File: config.mk
export PLATFORM = asap7
export DESIGN_NAME = comparator_seq_param
export DESIGN_NICKNAME = d
export VERILOG_FILES = /design/src/rtl/comparator_seq_param.sv
export SDC_FILE = /design/constraint.sdc
export NUM_CORES = 1
export LEC_CHECK = 0
export ABC_AREA = 1
export CAP_MARGIN = 0
export CORE_ASPECT_RATIO = 0.6
export CORE_MARGIN = 1
export CORE_UTILIZATION = 55
export CORNER = TC
export DETAILED_ROUTE_END_ITERATION = 12
export DONT_BUFFER_PORTS = 1
export PLACE_DENSITY_LB_ADDON = 0.05
export SLEW_MARGIN = 5
export SYNTH_ARGS = -nofsm -noshare
export SYNTH_HDL_FRONTEND = slang
export SYNTH_SLANG_ARGS = --single-unit
File: constraint.sdc
# times in ps, capacitances in fF
create_clock -name clk -period 960 [get_ports clk]
set_clock_uncertainty 20 [all_clocks]
set_input_delay 192 -clock clk [delete_from_list [all_inputs] [get_ports clk]]
set_output_delay 192 -clock clk [all_outputs]
set_load 1 [all_outputs]
File: src/rtl/comparator_seq_param.sv
// Multi-cycle magnitude comparator: compares WIDTH-bit operands MSB-first,
// DIGIT bits per cycle, stopping at the first unequal slice.
module comparator_seq_param #(
  parameter int WIDTH = 16,
  parameter int DIGIT = 4
) (
  input  logic             clk,
  input  logic             rst,
  input  logic             start,
  input  logic             signed_mode,
  input  logic [WIDTH-1:0] a,
  input  logic [WIDTH-1:0] b,
  output logic             busy,
  output logic             done,
  output logic             e,
  output logic             g,
  output logic             l
);

  localparam int N  = WIDTH / DIGIT;
  localparam int IW = (N > 1) ? $clog2(N) : 1;
  localparam logic [IW-1:0]    LAST = IW'(N - 1);
  localparam logic [WIDTH-1:0] MSB  = WIDTH'(1) << (WIDTH - 1);

  localparam logic [0:0] IDLE = 1'b0;
  localparam logic [0:0] CMP  = 1'b1;

  logic [0:0]       state;
  logic [WIDTH-1:0] op_a;
  logic [WIDTH-1:0] op_b;
  logic [IW-1:0]    idx;
  logic             slice_gt;
  logic             slice_lt;

  // Bit-level equality chain across one slice; returns {gt, lt}.
  function automatic logic [1:0] slice_cmp(input logic [DIGIT-1:0] x,
                                           input logic [DIGIT-1:0] y);
    logic eq_chain;
    logic gt;
    logic lt;
    eq_chain = 1'b1;
    gt       = 1'b0;
    lt       = 1'b0;
    for (int j = DIGIT - 1; j >= 0; j--) begin
      gt       = gt | (eq_chain & x[j] & ~y[j]);
      lt       = lt | (eq_chain & ~x[j] & y[j]);
      eq_chain = eq_chain & ~(x[j] ^ y[j]);
    end
    return {gt, lt};
  endfunction

  // Operands are shifted left after each equal slice, so the slice under test
  // always sits at the top of the operand registers.
  always_comb begin
    {slice_gt, slice_lt} = slice_cmp(op_a[WIDTH-1 -: DIGIT], op_b[WIDTH-1 -: DIGIT]);
  end

  // Control FSM, operand shift registers and registered results.
  always_ff @(posedge clk) begin
    if (rst) begin
      state <= IDLE;
      op_a  <= '0;
      op_b  <= '0;
      idx   <= '0;
      busy  <= 1'b0;
      done  <= 1'b0;
      e     <= 1'b0;
      g     <= 1'b0;
      l     <= 1'b0;
    end else begin
      done <= 1'b0;
      case (state)
        IDLE: begin
          if (start) begin
            // Flipping both sign bits maps two's complement onto offset binary.
            op_a  <= a ^ ({WIDTH{signed_mode}} & MSB);
            op_b  <= b ^ ({WIDTH{signed_mode}} & MSB);
            idx   <= '0;
            busy  <= 1'b1;
            state <= CMP;
          end else begin
            state <= IDLE;
          end
        end
        CMP: begin
          if (slice_gt || slice_lt) begin
            g     <= slice_gt;
            l     <= slice_lt;
            e     <= 1'b0;
            done  <= 1'b1;
            busy  <= 1'b0;
            state <= IDLE;
          end else if (idx == LAST) begin
            e     <= 1'b1;
            g     <= 1'b0;
            l     <= 1'b0;
            done  <= 1'b1;
            busy  <= 1'b0;
            state <= IDLE;
          end else begin
            idx   <= idx + IW'(1);
            op_a  <= op_a << DIGIT;
            op_b  <= op_b << DIGIT;
            state <= CMP;
          end
        end
        default: begin
          state <= IDLE;
          busy  <= 1'b0;
        end
      endcase
    end
  end

endmodule

==> qor.yml, run 1 <==
cts_buffer_depth: 2
vias: 1982
synth_area_leaders: "DFFHQNx1 (33%), NOR2x1 (12%), OAI21x1 (9.3%), NOR2x2 (7.9%), AO21x1 (6.2%)"
final.setup.tns_ps: 0
post-route-period-util_pct: 46.0
ys_ff_latch: 40
rsz0062_at_grt: "false"
tightest_slew_ps: 231
synthesis.nets: 313
die_area_sq_um: 101
pwr_density_cell_nw_per_um2: 4090
vdd_drop_max_v: 0.00153
drtIter0Drc: 29
final_area_sq_um: 35.4
ctsHoldBuffers: 0
timing.hold.ws_ps: 38.9
clock.fmax_mhz: 2270
die-height_um: 8.18
hpwl_um: 370
wirelength_um: 501
status: "completed"
grt_pass1_vias: 1840
grt_pass1_wl_um: 807
drive_above_1_share_pct: 21.5
drc: 0
fin_crit_ps: 441
antenna_left: 0
insertion_delay_ps: 54
netlist_area_sq_um: 35.1
io_buffers: 0
slew_violations: 0
track_usage_pct: 6.43
ys_async_sr_fraction_pct: 0
seq_area_frac_synth_pct: 33.3
holdPathStages: 1
leakage_nw: 25.9
cts_tree: "built"
overflow: 0
io_pins: 41
multiInputGateArea_sq_um: 20.3
core-area_sq_um: 60.9
arrival_ps: 462
synth_top_area_cell: "DFFHQNx1"
min_from: "e"
setup_viol: 0
synth_ff_type: "DFFHQNx1"
r2r_setup_slack_ps: 519
r2r_end: "op_b[9]"
synth.most_common_cell: "NOR2x1"
synth_commonest_cells: "NOR2x1 (49), DFFHQNx1 (40), OAI21x1 (28), INVx1 (27), AO21x1 (25)"
avgSynthCellArea_sq_um: 0.127
finalHoldViolations: 0
area_delta_synth_final_pct: 0.916
hold_path_end: "e"
cts_buffers: 5
required_ps: 980
grt_max_degree: 54
rows: 22
start_util_pct: 57.5
clock_tree.root_cell: "BUFx2"
nFillCells: 349
die_x_um: 12.3
endpoint_kind: "register"
timing.final.ws_setup_ps: 519
place_ws_ps: 526
path_class: "register to register"
clkTransAtPathRegs_ps: 35
placed_area_sq_um: 34.7
seq_area_sq_um: 11.7
yosys_warnings: 1
reg2reg_depth: 5
post_drt_wl_per_cell_um: 1.60
synth_top_area_share_pct: 33.3
place.gp.congestion: 0.537
drt_first_pass_iters: 4
relSlewSlack_pct: 27.9
cts_max_level: 2
syn_inst: 277
synth_cell_types: 23
maxCapViolations: 0
via_per_inst: 6.31
diodes: 0
layout.nets: 305
ctsResizeCount: 0
cts_sinks: 40
min_path_type: "register to register"
cp-start-kind: "register"
r2r-start: "state"
crit_fanout: 53
postCtsSetupBuffers: 0
critical path: stages, from the launching register on:
cell	delay (ps)
DFFHQNx2	150
INVx1	73
AOI21x1	22
BUFx3	66
AND2x2	54
NOR2x2	11
state kept, by name, summed over array words and instances (netlist names):
signal and count:
busy 1, done 1, e 1, g 1
idx 2, l 1, op_a 16, op_b 16
state 1
where the power goes:
| group | leakage (nW) | switching, mW | internal (mW) |
|---|---|---|---|
| combinational | 16.2 | 0.0309 | 0.0221 |
| sequential | 9.07 | 0.00757 | 0.0594 |
| clock | 0.614 | 0.0156 | 0.00923 |
| total | 25.9 | 0.0540 | 0.0907 |
cells in the final DEF (no fill, tap or decap), drive strengths merged:
master	count
AOI21	13
AND2	18
AOI211	1
BUF	9
NOR3	1
INV	30
OA21	2
NOR2	68
XOR2	4
NAND3	3
OAI21	28
DFFHQN	40
NAND2	26
AND3	1
AO21	25
OA211	1
routing by layer:
metal | routed length (um) | vias to the layer above | global-route usage [%]
M2 | 222 | 1025 | 15.4
M3 | 193 | 88 | 9.87
M1 | - | 843 | -
M7 | 0 | - | 0
M5 | 34 | 0 | 3.42
M4 | 51 | 26 | 3.43
M6 | 0 | 0 | 0
stage by stage:
step | cells | power [mW] | util (%)
global placement | 306 | 0.122 | 57.0
floorplan | 277 | 0.122 | -
detailed placement | 306 | 0.122 | 57.0
finish | 314 | 0.145 | 58.0
global route | 314 | 0.150 | 58.0
CTS | 314 | 0.146 | 58.0
cells by family after synthesis:
| family | synth area share, % |
|---|---|
| AND/OR/NAND/NOR | 34.9 |
| AO/OA/AOI/OAI | 21.3 |
| buffers and inverters | 8.69 |
| flip-flops | 33.3 |
| XOR/XNOR | 1.87 |
area by class of cell:
type,count,share of cell area (%)
Timing Repair Buffer,1,0.247
Multi-Input combinational cell,191,57.5
Clock buffer,8,1.77
Tap cell,44,3.63
Sequential cell,40,33.0
Inverter,30,3.83
how the worst max path moves through the flow:
| stage | startpoint | slack, ps | depth (start not counted) | endpoint |
|---|---|---|---|---|
| detailed placement | state | 526 | 5 | idx[0] |
| finish | state | 519 | 5 | op_b[9] |
| floorplan | start | 590 | 6 | idx[0] |
| CTS | state | 525 | 5 | idx[0] |
| global route | state | 505 | 5 | op_b[5] |
| global placement | start | 529 | 5 | idx[0] |
Note: power is estimated with default switching activity, not from simulation.
==> run 2, diff against run 1 <==
- clock period: 960 -> 360 ps (I/O delays scaled with it)
==> run 2 against run 1 <==
Net effect: hold slack got worse by 28 ps; register-to-register slack got worse by 500 ps; clock-buffer cell count stayed put; maximum frequency increased by 29%; combinational power grew to 2.9 times the previous value; worst setup slack worse by 500 ps; die area stayed put; routed wire length is 3.4% higher; cell count grew 4.5%; critical path depth grew 5; clock power rose to 2.8 times the previous value; sequential power grew to 2.6 times the previous value; highest routed layer unchanged.
==> qor.yml, run 2 (same netlist as run 1, synthesis figures left out) <==
final_area_sq_um: 36.6
place.gp.congestion: 0.518
hpwl_um: 396
die_area_sq_um: 101
io_buffers: 0
nFillCells: 334
core-area_sq_um: 60.9
insertion_delay_ps: 54
path_cells: "XOR2x1 > NOR2x2 > AOI21x1 > NAND2x2 > NOR3x1 > AOI21x1 > BUFx4f > NAND2x1 > AOI21x1 > BUFx2"
path_class: "register to register"
rows: 22
leakage_nw: 27.4
fin_crit_ps: 343
clock_tree.root_cell: "BUFx2"
start_util_pct: 57.5
status: "completed"
track_usage_pct: 6.77
endpoint_kind: "register"
r2r-start: "op_a[15]"
crit_family: "simple AND/OR/NAND/NOR gates"
timing.hold.ws_ps: 11.1
placed_area_sq_um: 35.2
cts_buffer_depth: 2
crit_fanout: 16
die_x_um: 12.3
post-route-period-util_pct: 95.3
mostFrequentLayoutCell: "NOR2x1"
grt_pass1_vias: 1945
drc: 0
vias: 1979
drive_above_1_share_pct: 25.4
layout.nets: 319
required_ps: 384
final.setup.tns_ps: 0
critPathLaunch: "op_a[15]"
drt_first_pass_iters: 3
drtIter0Drc: 7
clkTransAtPathRegs_ps: 37
slew_violations: 0
tightest_slew_ps: 140
antenna_left: 0
place_ws_ps: 28.3
cpMaxStageDelayCell: "DFFHQNx1"
m4_length_um: 49
vdd_drop_max_v: 0.00430
min_from: "start"
slowest_delay_ps: 76
cp-start-kind: "register"
cts_buffers: 5
finalHoldViolations: 0
maxCapViolations: 0
wl_m3_um: 209
cts_max_level: 2
overflow: 0
wl_m2_um: 232
diodes: 0
cts_sinks: 40
min_path_type: "primary input to register"
io_pins: 41
wirelength_um: 518
crit_buf_inv: 2
timing.final.ws_setup_ps: 17.0
setup_viol: 0
die-height_um: 8.18
arrival_ps: 367
grt_max_degree: 37
cts_tree: "built"
post_drt_wl_per_cell_um: 1.58
area_delta_synth_final_pct: 4.41
path_common_cell: "AOI21x1"
largestRegisters: "op_a (16), op_b (16), idx (2)"
pwr_density_cell_nw_per_um2: 10800
relSlewSlack_pct: 56.3
clock.fmax_mhz: 2920
rsz0062_at_grt: "false"
grt_pass1_wl_um: 861
routed.top_layer: "M5"
mostFrequentLayoutCells: "NOR2x1 (49), DFFHQNx1 (39), OAI21x1 (28), INVx1 (27), AO21x1 (25)"
via_per_inst: 6.03
[run 2: cell count changes in the layout (fill, tap and decap cells not counted), sizes merged]
| cell | delta |
|---|---|
| BUF | +14 |
[run 2: timing repair]
| action | CTS | global route |
|---|---|---|
| hold endpoints to repair | 13 | 0 |
| setup buffers | 0 | 0 |
| setup endpoints to repair | 0 | 1 |
| gates resized for setup | 0 | 1 |
| hold buffers | 9 | 0 |
[run 2: where the power goes]
group          internal [mW]  switching, mW  leakage [nW]
Combinational         0.0614         0.0912          17.6
Sequential             0.158         0.0137          9.07
Clock                 0.0269         0.0424         0.682
Total                  0.247          0.147          27.4
[run 2: final timing paths]
path | cells past startpoint | slack, ps | end
worst max-delay path | 10 | 17 | op_a[0]
worst min-delay path | 2 | 11 | busy
worst max register to register | 10 | 17 | op_a[0]
worst min register to register | 1 | 39 | e
[run 2: metal layers]
metal	GRT usage, %	vias to the layer above
M7	0	-
M3	10.9	71
M4	3.47	26
M6	0	0
M1	-	871
M5	2.91	0
M2	16.4	1011
[run 2: metrics by stage]
stage	power, mW	util [%]	cells
6_report	0.394	60.0	328
5_1_grt	0.408	60.0	328
4_1_cts	0.397	60.0	328
3_5_place_dp	0.329	57.8	311
3_3_place_gp	0.327	57.8	311
2_1_floorplan	0.325	-	277
[run 2: layout make-up]
class | count | area [sq um] | share of cell area, %
Sequential cell | 40 | 11.7 | 31.9
Inverter | 30 | 1.36 | 3.71
Clock buffer | 8 | 0.671 | 1.83
Tap cell | 44 | 1.28 | 3.51
Multi-Input combinational cell | 191 | 20.3 | 55.6
Timing Repair Buffer | 15 | 1.27 | 3.47
